`src/rtl/clk_period_mon_ctrl_if.sv`:
```
// Host-side bus of the clock-period monitor controller.
// CLKMON_MINMAX_EN adds the o_min_period / o_max_period outputs.
interface clk_period_mon_ctrl_if #(
    parameter int CNT_W  = 16,
    parameter int SAMP_W = 8
);
    // Handshake: i_start is a one-cycle pulse honoured only while idle; o_busy
    // rises the cycle after an accepted start and drops when o_done pulses for
    // one cycle; o_pass is valid with o_done and held until the next start;
    // i_abort cancels a run without a done pulse; o_period_vld pulses once per
    // update of o_last_period.
    logic              i_start;
    logic              i_abort;
    logic [CNT_W-1:0]  i_exp_period;
    logic [CNT_W-1:0]  i_tolerance;
    logic [SAMP_W-1:0] i_num_samples;
    logic              i_mon_in;
    logic              o_busy;
    logic              o_done;
    logic              o_pass;
    logic [SAMP_W-1:0] o_fail_cnt;
    logic [CNT_W-1:0]  o_last_period;
    logic              o_period_vld;
    logic              o_timeout;
    logic [2:0]        o_dbg_state;
`ifdef CLKMON_MINMAX_EN
    logic [CNT_W-1:0]  o_min_period;
    logic [CNT_W-1:0]  o_max_period;
`endif

    modport master (
        output i_start, i_abort, i_exp_period, i_tolerance, i_num_samples, i_mon_in,
        input  o_busy, o_done, o_pass, o_fail_cnt, o_last_period, o_period_vld,
               o_timeout, o_dbg_state
`ifdef CLKMON_MINMAX_EN
        , input o_min_period, o_max_period
`endif
    );

    modport slave (
        input  i_start, i_abort, i_exp_period, i_tolerance, i_num_samples, i_mon_in,
        output o_busy, o_done, o_pass, o_fail_cnt, o_last_period, o_period_vld,
               o_timeout, o_dbg_state
`ifdef CLKMON_MINMAX_EN
        , output o_min_period, o_max_period
`endif
    );
endinterface

```
`src/rtl/clk_period_mon_ctrl.sv`:
```
// Clock-period checker: measures periods of an asynchronous toggle in clk cycles
// and grades them against exp_period +/- tolerance. CLKMON_MINMAX_EN adds min/max.
module clk_period_mon_ctrl #(
    parameter int CNT_W       = 16,
    parameter int SAMP_W      = 8,
    parameter int SYNC_STAGES = 2
) (
    input  logic                 clk,
    input  logic                 rst_n,
    clk_period_mon_ctrl_if.slave bus
);
    typedef enum logic [2:0] {
        S_IDLE    = 3'd0,
        S_ARM     = 3'd1,
        S_MEASURE = 3'd2,
        S_CHECK   = 3'd3,
        S_DONE    = 3'd4
    } state_t;

    localparam logic [CNT_W-1:0]  CNT_MAX  = '1;
    localparam logic [SAMP_W-1:0] SAMP_MAX = '1;

    state_t             r_state;
    state_t             w_state_nxt;
    logic               w_busy;
    logic               w_done;

    logic [SYNC_STAGES-1:0] r_sync;
    logic               r_sync_d;
    logic               w_rise;

    logic [CNT_W-1:0]   r_cnt;
    logic [CNT_W-1:0]   r_exp;
    logic [CNT_W-1:0]   r_tol;
    logic [CNT_W-1:0]   r_last;
    logic [SAMP_W-1:0]  r_num;
    logic [SAMP_W-1:0]  r_samp;
    logic [SAMP_W-1:0]  r_fail;
    logic               r_pass;
    logic               r_timeout;
    logic               r_period_vld;
`ifdef CLKMON_MINMAX_EN
    logic [CNT_W-1:0]   r_min;
    logic [CNT_W-1:0]   r_max;
`endif

    logic               w_start_ok;
    logic               w_cnt_sat;
    logic [SAMP_W-1:0]  w_samp_inc;
    logic [CNT_W:0]     w_diff;
    logic               w_out_tol;
    logic [SAMP_W-1:0]  w_fail_nxt;

    always_ff @(posedge clk or negedge rst_n) begin
        if (!rst_n) begin
            r_sync   <= '0;
            r_sync_d <= 1'b0;
        end else begin
            r_sync   <= {r_sync[SYNC_STAGES-2:0], bus.i_mon_in};
            r_sync_d <= r_sync[SYNC_STAGES-1];
        end
    end

    assign w_rise     = r_sync[SYNC_STAGES-1] & ~r_sync_d;
    assign w_start_ok = (r_state == S_IDLE) && bus.i_start && !bus.i_abort;
    assign w_cnt_sat  = (r_cnt == CNT_MAX);
    assign w_samp_inc = r_samp + 1'b1;

    // Difference kept one bit wider so the tolerance compare never wraps.
    assign w_diff     = (r_last >= r_exp) ? {1'b0, r_last - r_exp} : {1'b0, r_exp - r_last};
    assign w_out_tol  = (w_diff > {1'b0, r_tol});
    assign w_fail_nxt = (w_out_tol && (r_fail != SAMP_MAX)) ? r_fail + 1'b1 : r_fail;

    always_ff @(posedge clk or negedge rst_n) begin
        if (!rst_n) begin
            r_state <= S_IDLE;
        end else begin
            r_state <= w_state_nxt;
        end
    end

    always_comb begin
        w_state_nxt = r_state;
        w_busy      = 1'b0;
        w_done      = 1'b0;
        case (r_state)
            S_IDLE: begin
                if (w_start_ok) begin
                    w_state_nxt = (bus.i_num_samples == '0) ? S_DONE : S_ARM;
                end
            end
            S_ARM: begin
                w_busy = 1'b1;
                if (w_cnt_sat) begin
                    w_state_nxt = S_DONE;
                end else if (w_rise) begin
                    w_state_nxt = S_MEASURE;
                end
            end
            S_MEASURE: begin
                w_busy = 1'b1;
                if (w_cnt_sat) begin
                    w_state_nxt = S_DONE;
                end else if (w_rise) begin
                    w_state_nxt = S_CHECK;
                end
            end
            S_CHECK: begin
                w_busy      = 1'b1;
                w_state_nxt = (w_samp_inc == r_num) ? S_DONE : S_MEASURE;
            end
            S_DONE: begin
                w_done      = 1'b1;
                w_state_nxt = S_IDLE;
            end
            default: w_state_nxt = S_IDLE;
        endcase
        if (bus.i_abort) begin
            w_state_nxt = S_IDLE;
        end
    end

    // Saturation takes priority over an edge, so a captured period is never cnt+1 overflow.
    always_ff @(posedge clk or negedge rst_n) begin
        if (!rst_n) begin
            r_cnt        <= '0;
            r_exp        <= '0;
            r_tol        <= '0;
            r_last       <= '0;
            r_num        <= '0;
            r_samp       <= '0;
            r_fail       <= '0;
            r_pass       <= 1'b0;
            r_timeout    <= 1'b0;
            r_period_vld <= 1'b0;
`ifdef CLKMON_MINMAX_EN
            r_min        <= '0;
            r_max        <= '0;
`endif
        end else begin
            r_period_vld <= 1'b0;
            if (!bus.i_abort) begin
                case (r_state)
                    S_IDLE: begin
                        if (bus.i_start) begin
                            r_exp     <= bus.i_exp_period;
                            r_tol     <= bus.i_tolerance;
                            r_num     <= bus.i_num_samples;
                            r_samp    <= '0;
                            r_cnt     <= '0;
                            r_fail    <= '0;
                            r_timeout <= 1'b0;
                            r_pass    <= (bus.i_num_samples == '0);
`ifdef CLKMON_MINMAX_EN
                            r_min     <= '0;
                            r_max     <= '0;
`endif
                        end
                    end
                    S_ARM: begin
                        if (w_cnt_sat) begin
                            r_timeout <= 1'b1;
                        end else if (w_rise) begin
                            r_cnt <= '0;
                        end else begin
                            r_cnt <= r_cnt + 1'b1;
                        end
                    end
                    S_MEASURE: begin
                        if (w_cnt_sat) begin
                            r_timeout <= 1'b1;
                        end else if (w_rise) begin
                            r_last       <= r_cnt + 1'b1;
                            r_cnt        <= '0;
                            r_period_vld <= 1'b1;
                        end else begin
                            r_cnt <= r_cnt + 1'b1;
                        end
                    end
                    S_CHECK: begin
                        r_cnt  <= r_cnt + 1'b1;
                        r_fail <= w_fail_nxt;
                        r_samp <= w_samp_inc;
                        if (w_samp_inc == r_num) begin
                            r_pass <= (w_fail_nxt == '0);
                        end
`ifdef CLKMON_MINMAX_EN
                        if (r_samp == '0) begin
                            r_min <= r_last;
                            r_max <= r_last;
                        end else begin
                            if (r_last < r_min) r_min <= r_last;
                            if (r_last > r_max) r_max <= r_last;
                        end
`endif
                    end
                    default: ;
                endcase
            end
        end
    end

    assign bus.o_busy        = w_busy;
    assign bus.o_done        = w_done;
    assign bus.o_pass        = r_pass;
    assign bus.o_fail_cnt    = r_fail;
    assign bus.o_last_period = r_last;
    assign bus.o_period_vld  = r_period_vld;
    assign bus.o_timeout     = r_timeout;
    assign bus.o_dbg_state   = r_state;
`ifdef CLKMON_MINMAX_EN
    assign bus.o_min_period  = r_min;
    assign bus.o_max_period  = r_max;
`endif
endmodule

```
`src/flat_wrapper.sv`:
```
// flat-port wrapper written by rule: the top's interface ports become plain ports
module clk_period_mon_ctrl_flat 
#(
    parameter int CNT_W       = 16,
    parameter int SAMP_W      = 8,
    parameter int SYNC_STAGES = 2
)
  (clk, rst_n, bus_i_start, bus_i_abort, bus_i_exp_period, bus_i_tolerance, bus_i_num_samples, bus_i_mon_in, bus_o_busy, bus_o_done, bus_o_pass, bus_o_fail_cnt, bus_o_last_period, bus_o_period_vld, bus_o_timeout, bus_o_dbg_state);
  clk_period_mon_ctrl_if #(.CNT_W(CNT_W), .SAMP_W(SAMP_W)) bus_i ();
  input  logic clk;
  input  logic rst_n;
  input wire logic [$bits(bus_i.i_start)-1:0] bus_i_start;
  input wire logic [$bits(bus_i.i_abort)-1:0] bus_i_abort;
  input wire logic [$bits(bus_i.i_exp_period)-1:0] bus_i_exp_period;
  input wire logic [$bits(bus_i.i_tolerance)-1:0] bus_i_tolerance;
  input wire logic [$bits(bus_i.i_num_samples)-1:0] bus_i_num_samples;
  input wire logic [$bits(bus_i.i_mon_in)-1:0] bus_i_mon_in;
  output wire logic [$bits(bus_i.o_busy)-1:0] bus_o_busy;
  output wire logic [$bits(bus_i.o_done)-1:0] bus_o_done;
  output wire logic [$bits(bus_i.o_pass)-1:0] bus_o_pass;
  output wire logic [$bits(bus_i.o_fail_cnt)-1:0] bus_o_fail_cnt;
  output wire logic [$bits(bus_i.o_last_period)-1:0] bus_o_last_period;
  output wire logic [$bits(bus_i.o_period_vld)-1:0] bus_o_period_vld;
  output wire logic [$bits(bus_i.o_timeout)-1:0] bus_o_timeout;
  output wire logic [$bits(bus_i.o_dbg_state)-1:0] bus_o_dbg_state;
  assign bus_i.i_start = bus_i_start;
  assign bus_i.i_abort = bus_i_abort;
  assign bus_i.i_exp_period = bus_i_exp_period;
  assign bus_i.i_tolerance = bus_i_tolerance;
  assign bus_i.i_num_samples = bus_i_num_samples;
  assign bus_i.i_mon_in = bus_i_mon_in;
  assign bus_o_busy = bus_i.o_busy;
  assign bus_o_done = bus_i.o_done;
  assign bus_o_pass = bus_i.o_pass;
  assign bus_o_fail_cnt = bus_i.o_fail_cnt;
  assign bus_o_last_period = bus_i.o_last_period;
  assign bus_o_period_vld = bus_i.o_period_vld;
  assign bus_o_timeout = bus_i.o_timeout;
  assign bus_o_dbg_state = bus_i.o_dbg_state;
  clk_period_mon_ctrl #(.CNT_W(CNT_W), .SAMP_W(SAMP_W), .SYNC_STAGES(SYNC_STAGES)) u_core (.clk(clk), .rst_n(rst_n), .bus(bus_i));
endmodule
```
`config.mk`:
```
export PLATFORM = ihp-sg13g2
export DESIGN_NAME = clk_period_mon_ctrl_flat
export DESIGN_NICKNAME = d
export VERILOG_FILES = /design/src/rtl/clk_period_mon_ctrl_if.sv /design/src/rtl/clk_period_mon_ctrl.sv /design/src/flat_wrapper.sv
export SDC_FILE = /design/constraint.sdc
export NUM_CORES = 1
export LEC_CHECK = 0
export BUFFER_PORTS_ARGS = -buffer_cell sg13g2_buf_2
export CAP_MARGIN = 5
export CORE_AREA = 18 18 184 187
export DETAILED_ROUTE_END_ITERATION = 7
export DIE_AREA = 0 0 202 205
export PLACE_DENSITY = 0.69
export SLEW_MARGIN = 20
export SYNTH_ARGS = -nofsm -noshare
export SYNTH_HDL_FRONTEND = slang
export SYNTH_SLANG_ARGS = --single-unit
```
`constraint.sdc`:
```
create_clock -name clk -period 7.96 [get_ports clk]
set_clock_uncertainty 0.1 [all_clocks]
set_input_delay 1.592 -clock clk [delete_from_list [all_inputs] [get_ports clk]]
set_output_delay 1.592 -clock clk [all_outputs]
set_load 0.01 [all_outputs]
```
==> out/results.txt, run 1 <==
status: finished, violations left
failing checks: fanout limit
pre-CTS WS: 4.45 ns
H-tree depth: 4
Post-CTS Setup Repair Bufs: 0
Relative slew margins: 0.811
fin nets: 1,053
clock slew at reported path FFs: 0.03 ns
setup ws final: 4.35 ns
antenna cells: 0
slowest stage cell, crit path: xor2_1
Final min period: 3.61 ns
Area Overhead vs Synth: 7.35%
Least-Margin Pin Slew: 0.473 ns
CTS tree: built
Final Hold Vio Count: 0
Final ANT Viol Nets: 0
crit path cell chain: xor2_1, nor2_1, a22oi_1, o21ai_1, a21oi_2, buf_1, a21o_2, buf_1, a21oi_1, mux2_1, nand4_1, nor4_2, o21ai_1, a221oi_1, or2_1, buf_1, nand4_1, o21ai_1
n_taps: 0
RSZ-0062 raised after global routing: false
max-cap violations: 0
PwrDens: 171 nW/um2
Yosys reg bits: 97
fillers: 1,620
Avg Cell Area, Syn: 14.3 um2
grt ovf: 0
Storage cell area: 4750 um2
clock buffer count from CTS: 17
antenna violations before repair: 0
wire length on Metal3: 11,500 um
Slew Limit Fails: 0
syn nets: 987
Leak: 887 nW
DR vias: 6,656
hold_buf cts: 0
routability cong.: 0.515
Die H: 205 um
Setup TNS Final: 0 ns
WP buf/inv: 3
layout cell share with drive strength beyond 1: 0.109
Post-Route WL: 26,500 um
first-pass GRT wire length: 41,800 um
Root Driver: buf_8
CP Class: flip-flop to flip-flop
Starting Density: 0.488
DP HPWL: 21,100 um
DRC viols: 0
I/O pin total: 77
largest net degree at the start of global routing: 17
peak supply drop: 3.21 mV
post-synth top area share: 0.353
CP Capture Type: flip-flop
drt first pass iters: 5
fin crit share: 0.453
Max Clock Freq: 277 MHz
Clk Latency, worst-skew pair: 0.31 ns
cell with the most instances after synthesis: o21ai_1
# clock sinks: 97
HP Class: flip-flop to flip-flop
register area share after synthesis: 0.353
Syn. warnings: 1
DR WL/cell: 25.9 um
Gate Count Post-Synth: 942
Die ar.: 41,400 um2
arrival time worst endpoint: 3.68 ns
slowest stage delay, CP: 0.34 ns
post-CTS sizing: 0
number of global-route vias before repair: 6,571
CP max FO: 8
Worst Setup Start Kind: flip-flop
family with the most delay on the worst path: compound AO/OA/AOI/OAI gates
core area: 27,500 um2
gr usage total: 0.0858
Distinct cells, synth: 38
Mapped Area: 13,500 um2
max-fanout violation count: 1
Synth top cells by count: o21ai_1 (112), dfrbpq_1 (97), nor2_1 (87), nand2_1 (72), mux2_1 (60)
Port Buf Inserts: 76
Final Setup Violations: 0
Yosys top cell by area: dfrbpq_1
area of the multi-input gates: 7540 um2
wl on Metal2: 14,000 um
Die W: 202 um
Detail Route Metal4 WL: 938 um
data required time of the critical path: 8.04 ns
Iteration-0 DRC Markers: 477
top cells by area, synth: dfrbpq_1 (35%), mux2_1 (8.1%), o21ai_1 (7.6%)
Post-synth top flop: dfrbpq_1
drt via density: 6.52
clk buf depth: 2
FP Rows: 44
cell usage in the layout (no fill, tap or decap), types with 33 or more instances in the layout:
cell,Yosys,layout
dfrbpq_1,97,97
o21ai_1,112,112
buf_1,46,55
nand2_1,72,72
nor2_1,87,87
mux2_1,60,60
xnor2_1,33,33
inv_1,41,56
a21oi_1,56,56
buf_2,18,76
worst paths after layout:
| kind | from | endpoint | slack (ns) | cells past startpoint |
|---|---|---|---|---|
| worst max register to register | u_core.r_exp[8]$_DFFE_PN0P_ | u_core.bus.o_fail_cnt[0]$_DFFE_PN0P_ | 4.35 | 18 |
| worst min-delay path | u_core.r_sync[0]$_DFF_PN0_ | u_core.r_sync[1]$_DFF_PN0_ | 0.1 | 0 |
| worst min register to register | u_core.r_sync[0]$_DFF_PN0_ | u_core.r_sync[1]$_DFF_PN0_ | 0.1 | 0 |
| worst max-delay path | u_core.r_exp[8]$_DFFE_PN0P_ | u_core.bus.o_fail_cnt[0]$_DFFE_PN0P_ | 4.35 | 18 |
| min in group asynchronous | rst_n | u_core.r_samp[2]$_DFFE_PN0P_ | 1.41 | 1 |
| max in group asynchronous | rst_n | u_core.r_cnt[10]$_DFFE_PN0P_ | 5.50 | 5 |
final cells by class:
cell class	instances	area share
clock buffer	17	0.0519
clock inverter	15	0.00565
inverter	42	0.0160
multi-input combinational	719	0.522
sequential	97	0.329
timing repair buffer	131	0.0754
worst reg2reg max path: stages, from the launching register on:
cell and delay (ns):
dfrbpq_1 0.24, xor2_1 0.34, nor2_1 0.11, a22oi_1 0.17, o21ai_1 0.25, a21oi_2 0.13, buf_1 0.18, a21o_2 0.21
buf_1 0.21, a21oi_1 0.16, mux2_1 0.17, nand4_1 0.18, nor4_2 0.17, o21ai_1 0.09, a221oi_1 0.24, or2_1 0.17
buf_1 0.17, nand4_1 0.15, o21ai_1 0.05
registers in the layout, indices dropped and copies added (netlist names):
register	flops
u_core.r_num	8
u_core.r_exp	16
u_core.bus.o_pass	1
u_core.bus.o_fail_cnt	8
u_core.r_tol	16
u_core.r_sync_d	1
u_core.r_cnt	16
u_core.r_samp	8
u_core.bus.o_dbg_state	3
u_core.bus.o_last_period	16
u_core.bus.o_timeout	1
u_core.bus.o_period_vld	1
u_core.r_sync	2
report_power, final:
group	switching [W]	total, W	internal (W)
sequential	0.0000882	0.000893	0.000804
clock	0.000156	0.000464	0.000307
combinational	0.000644	0.00111	0.000466
total	0.000888	0.00247	0.00158
routing by layer:
layer,global-route usage,vias up,part of all wire
Metal1,-,3469,-
Metal4,0,4,0.035
Metal5,0,-,0.0016
Metal2,0.224,3022,0.53
Metal3,0.130,161,0.43
logic make-up (layout without fill, tap and decap cells):
logic type,after synthesis,in the layout,share of synthesized area
flip-flops,97,97,0.353
multiplexers,60,60,0.0809
buffers and inverters,126,205,0.0863
AND/OR/NAND/NOR,378,378,0.251
AO/OA/AOI/OAI,226,226,0.169
XOR/XNOR,55,55,0.0594
metrics by stage:
stage	area, um2	util	hold slack (ns)	total power (W)	std cells
after floorplan	13500	-	0.0836	0.00182	942
after global placement	13600	0.494	0.0890	0.00199	989
after detailed placement	13600	0.494	0.0907	0.00200	989
after CTS	14400	0.524	0.0993	0.00247	1021
after global routing	14400	0.524	0.101	0.00262	1021
final	14400	0.524	0.0963	0.00247	1021
(Power assumes the default switching activity.)
==> inputs of run 2 (changes only) <==
==> constraint.sdc (replaced) <==
create_clock -name clk -period 3.7 [get_ports clk]
set_clock_uncertainty 0.1 [all_clocks]
set_input_delay 0.74 -clock clk [delete_from_list [all_inputs] [get_ports clk]]
set_output_delay 0.74 -clock clk [all_outputs]
set_load 0.01 [all_outputs]
==> run 2 against run 1 <==
  * The run still ends with fanout limit unresolved
  * Non-clock buffer count shrank 1
  * Power grew 120%
  * Critical path depth unchanged
  * Final cell count is essentially flat
  * Maximum frequency increased by 7.4%
==> out/results.txt, run 2 (synthesized netlist as in run 1, its figures left out) <==
routability cong.: 0.517
drt via density: 6.55
status: finished, violations left
grt ovf: 0
Final min period: 3.36 ns
clock buffer count from CTS: 17
clock slew at reported path FFs: 0.03 ns
Die ar.: 41,400 um2
HP Class: flip-flop to flip-flop
Final Setup Violations: 0
layout cell share with drive strength beyond 1: 0.110
Die W: 202 um
DR WL/cell: 26.3 um
I/O pin total: 77
RSZ-0062 raised after global routing: false
Least-Margin Pin Slew: 0.448 ns
Iteration-0 DRC Markers: 435
data required time of the critical path: 3.77 ns
Final ANT Viol Nets: 0
first-pass GRT wire length: 42,400 um
slowest stage cell, crit path: xor2_1
number of global-route vias before repair: 6,547
WP buf/inv: 3
Port Buf Inserts: 76
H-tree depth: 4
DRC viols: 0
drt first pass iters: 5
Post-CTS Setup Repair Bufs: 0
FP Rows: 44
pre-CTS WS: 0.407 ns
peak supply drop: 19.6 mV
failing checks: fanout limit
fin crit share: 0.907
antenna violations before repair: 0
commonest non-fill, non-tap cell in the layout: o21ai_1
Clk Latency, worst-skew pair: 0.31 ns
DP HPWL: 21,300 um
Worst Setup Start Kind: flip-flop
CP max FO: 7
Slew Limit Fails: 0
slowest stage delay, CP: 0.27 ns
PwrDens: 369 nW/um2
max-fanout violation count: 1
CP Capture Type: flip-flop
Starting Density: 0.488
crit path cell chain: xor2_1, nor4_2, and2_2, nor2b_2, a21oi_2, buf_1, a21oi_2, buf_1, mux2_1, xnor2_1, nor3_1, a221oi_1, o21ai_1, a221oi_1, or2_1, buf_1, nand3_1, a22oi_1
most frequent cells in the layout: o21ai_1 (112), dfrbpq_1 (97), nor2_1 (87)
crit-path most repeated cell: buf_1
Post-Route WL: 26,800 um
# clock sinks: 97
Die H: 205 um
CP Class: flip-flop to flip-flop
Max Clock Freq: 298 MHz
Root Driver: buf_8
fin nets: 1,052
post-CTS sizing: 0
arrival time worst endpoint: 3.42 ns
CTS tree: built
DR vias: 6,685
setup ws final: 0.344 ns
hold_buf cts: 0
antenna cells: 0
Final Hold Vio Count: 0
gr usage total: 0.0872
Leak: 887 nW
max-cap violations: 0
largest net degree at the start of global routing: 17
Relative slew margins: 0.821
Setup TNS Final: 0 ns
Area Overhead vs Synth: 7.31%
n_taps: 0
family with the most delay on the worst path: compound AO/OA/AOI/OAI gates
clk buf depth: 2
core area: 27,500 um2
-- run 2: where the power goes --
part           internal, W  switching, W
Combinational      0.00101       0.00140
Sequential         0.00173      0.000192
Clock             0.000660      0.000333
-- run 2: cell type report --
class,count,area (um2)
flip-flops and latches,97,4750
clock inverters,15,81.6
clock buffers,17,749
repair buffers,130,1080
multi-input cells,719,7540
inverters,42,230
fillers,1621,13100
-- run 2: final timing paths --
check,start,to,slack [ns],depth (start not counted)
worst min register to register,u_core.r_sync[0]$_DFF_PN0_,u_core.r_sync[1]$_DFF_PN0_,0.1,0
worst max register to register,u_core.bus.o_last_period[7]$_DFFE_PN0P_,u_core.bus.o_fail_cnt[5]$_DFFE_PN0P_,0.34,18
min in group asynchronous,rst_n,u_core.bus.o_fail_cnt[4]$_DFFE_PN0P_,0.57,1
worst min-delay path,u_core.r_sync[0]$_DFF_PN0_,u_core.r_sync[1]$_DFF_PN0_,0.1,0
max in group asynchronous,rst_n,u_core.r_cnt[6]$_DFFE_PN0P_,2.11,4
worst max-delay path,u_core.bus.o_last_period[7]$_DFFE_PN0P_,u_core.bus.o_fail_cnt[5]$_DFFE_PN0P_,0.34,18
-- run 2: through the flow --
stage,util,power [W],hold slack [ns],instances,instance area [um2]
6_report,0.524,0.00532,0.0973,1020,14400
5_1_grt,0.524,0.00566,0.109,1020,14400
4_1_cts,0.524,0.00532,0.100,1020,14400
3_5_place_dp,0.494,0.00431,0.0918,988,13600
3_3_place_gp,0.494,0.00429,0.0872,988,13600
2_1_floorplan,-,0.00391,0.0836,942,13500
-- run 2: metal layers --
metal   vias up  wire length [um]  track usage
Metal5        -                 5            0
Metal4        2               814     0.000652
Metal3      146             11800        0.134
Metal2     3057             14200        0.226
Metal1     3480                 -            -
==> inputs of run 3 (changes only) <==
--- a/config.mk
+++ b/config.mk
@@ -11,6 +11,7 @@
 export DETAILED_ROUTE_END_ITERATION = 7
 export DIE_AREA = 0 0 202 205
 export PLACE_DENSITY = 0.69
+export REMOVE_ABC_BUFFERS = 1
 export SLEW_MARGIN = 20
 export SYNTH_ARGS = -nofsm -noshare
 export SYNTH_HDL_FRONTEND = slang
==> run 3 against run 2 <==
  * Combinational power is essentially flat
  * Power shrank 0.26%
  * Register-to-register slack lost 0.04 ns
  * First-iteration DRC count shrank 8.0%
  * Final cell count grew 0.78%
  * The run still ends with fanout limit unresolved
  * Critical path type unchanged
==> out/results.txt, run 3 (synthesized netlist as in run 1, its figures left out) <==
antenna violations before repair: 0
gr usage total: 0.0839
clock buffer count from CTS: 17
layout cell share with drive strength beyond 1: 0.110
Slew Limit Fails: 0
PwrDens: 366 nW/um2
slowest stage delay, CP: 0.34 ns
max-cap violations: 0
Detail Route Metal4 WL: 722 um
# clock sinks: 97
Setup TNS Final: 0 ns
wire length on Metal3: 11,400 um
slowest stage cell, crit path: o21ai_1
wl on Metal2: 13,700 um
first-pass GRT wire length: 41,300 um
Storage cell area: 4750 um2
Iteration-0 DRC Markers: 400
arrival time worst endpoint: 3.47 ns
DRC viols: 0
fillers: 1,616
clock slew at reported path FFs: 0.03 ns
CP max FO: 8
CP Class: flip-flop to flip-flop
Least-Margin Pin Slew: 0.455 ns
DP HPWL: 20,700 um
Die H: 205 um
Die ar.: 41,400 um2
I/O pin total: 77
Root Driver: buf_8
clk buf depth: 2
CP Capture Type: flip-flop
RSZ-0062 raised after global routing: false
number of global-route vias before repair: 6,596
top sig layer: Metal5
drt via density: 6.43
routability cong.: 0.484
WP buf/inv: 3
Final Hold Vio Count: 0
FP Rows: 44
Final min period: 3.39 ns
drt first pass iters: 5
DR vias: 6,612
crit path cell chain: xor2_1, nor4_2, and2_2, nor2b_2, a21oi_2, buf_1, a21oi_2, buf_1, mux2_1, nand2_1, nand4_1, nor3_1, and4_1, a221oi_1, buf_2, o21ai_1, a21oi_1, o21ai_1
antenna cells: 0
peak supply drop: 5.78 mV
failing checks: fanout limit
fin nets: 1,060
fin crit share: 0.917
commonest non-fill, non-tap cell in the layout: o21ai_1
largest net degree at the start of global routing: 17
Final Cell Area: 14,500 um2
Port Buf Inserts: 76
Min Hold Slack: 0.0964 ns
Leak: 887 nW
area of the multi-input gates: 7540 um2
DR WL/cell: 25.1 um
Max Clock Freq: 295 MHz
Clk Latency, worst-skew pair: 0.30 ns
status: finished, violations left
family with the most delay on the worst path: simple AND/OR/NAND/NOR gates
Final ANT Viol Nets: 0
Final Setup Violations: 0
Post-Route WL: 25,800 um
Die W: 202 um
Relative slew margins: 0.819
core area: 27,500 um2
Worst Setup Start Kind: flip-flop
data required time of the critical path: 3.78 ns
Starting Density: 0.488
grt ovf: 0
n_taps: 0
H-tree depth: 4
HP Class: flip-flop to flip-flop
area post-placement: 13,700 um2
CTS tree: built
Pwr Total: 0.00531 W
most frequent cells in the layout: o21ai_1 (112), dfrbpq_1 (97), nor2_1 (87)
max-fanout violation count: 1
Core Util, Final: 0.526
Area Overhead vs Synth: 7.76%
[run 3: final cells by class]
class	instances	share of cell area
clock buffer	17	0.0517
clock inverter	15	0.00563
inverter	42	0.0159
multi-input combinational	719	0.520
sequential	97	0.328
timing repair buffer	138	0.0789
[run 3: worst paths after layout]
path	from	end	slack [ns]	depth (start not counted)
setup reg to reg	u_core.r_exp[6]$_DFFE_PN0P_	u_core.bus.o_fail_cnt[0]$_DFFE_PN0P_	0.31	18
max in group asynchronous	rst_n	u_core.r_tol[10]$_DFFE_PN0P_	2.15	4
min in group asynchronous	rst_n	u_core.r_cnt[0]$_DFFE_PN0P_	0.56	1
hold reg to reg	u_core.r_sync[0]$_DFF_PN0_	u_core.r_sync[1]$_DFF_PN0_	0.1	0
hold / removal	u_core.r_sync[0]$_DFF_PN0_	u_core.r_sync[1]$_DFF_PN0_	0.1	0
setup / recovery	u_core.r_exp[6]$_DFFE_PN0P_	u_core.bus.o_fail_cnt[0]$_DFFE_PN0P_	0.31	18
[run 3: metrics by stage]
stage	setup slack, ns	instances
floorplan	0.723	858
global placement	0.395	995
detailed placement	0.210	995
CTS	0.163	1027
global route	0.0344	1028
finish	0.306	1028
[run 3: worst reg2reg max path, stage delays in order (launching register included)]
cell and delay, ns:
dfrbpq_1 0.27, xor2_1 0.20, nor4_2 0.21, and2_2 0.17, nor2b_2 0.13, a21oi_2 0.12, buf_1 0.14, a21oi_2 0.16
buf_1 0.22, mux2_1 0.23, nand2_1 0.06, nand4_1 0.18, nor3_1 0.14, and4_1 0.17, a221oi_1 0.07, buf_2 0.13
o21ai_1 0.34, a21oi_1 0.14, o21ai_1 0.09
[run 3: what timing repair did]
action / CTS / global route
setup buffers: 0 / 1
endpoints found under the setup margin: 0 / 8
resized for setup: 0 / 0
hold buffers: 0 / 0
[run 3: metal layers]
layer   global-route usage  up-vias
Metal1                   -     3493
Metal2               0.213     2997
Metal3               0.132      120
Metal4            0.000434        2
Metal5                   0        -
[run 3: report_power, final]
part / switching (W) / internal (W)
Combinational: 0.00139 / 0.00102
Clock: 0.000326 / 0.000659
Sequential: 0.000182 / 0.00173
Total: 0.00190 / 0.00341
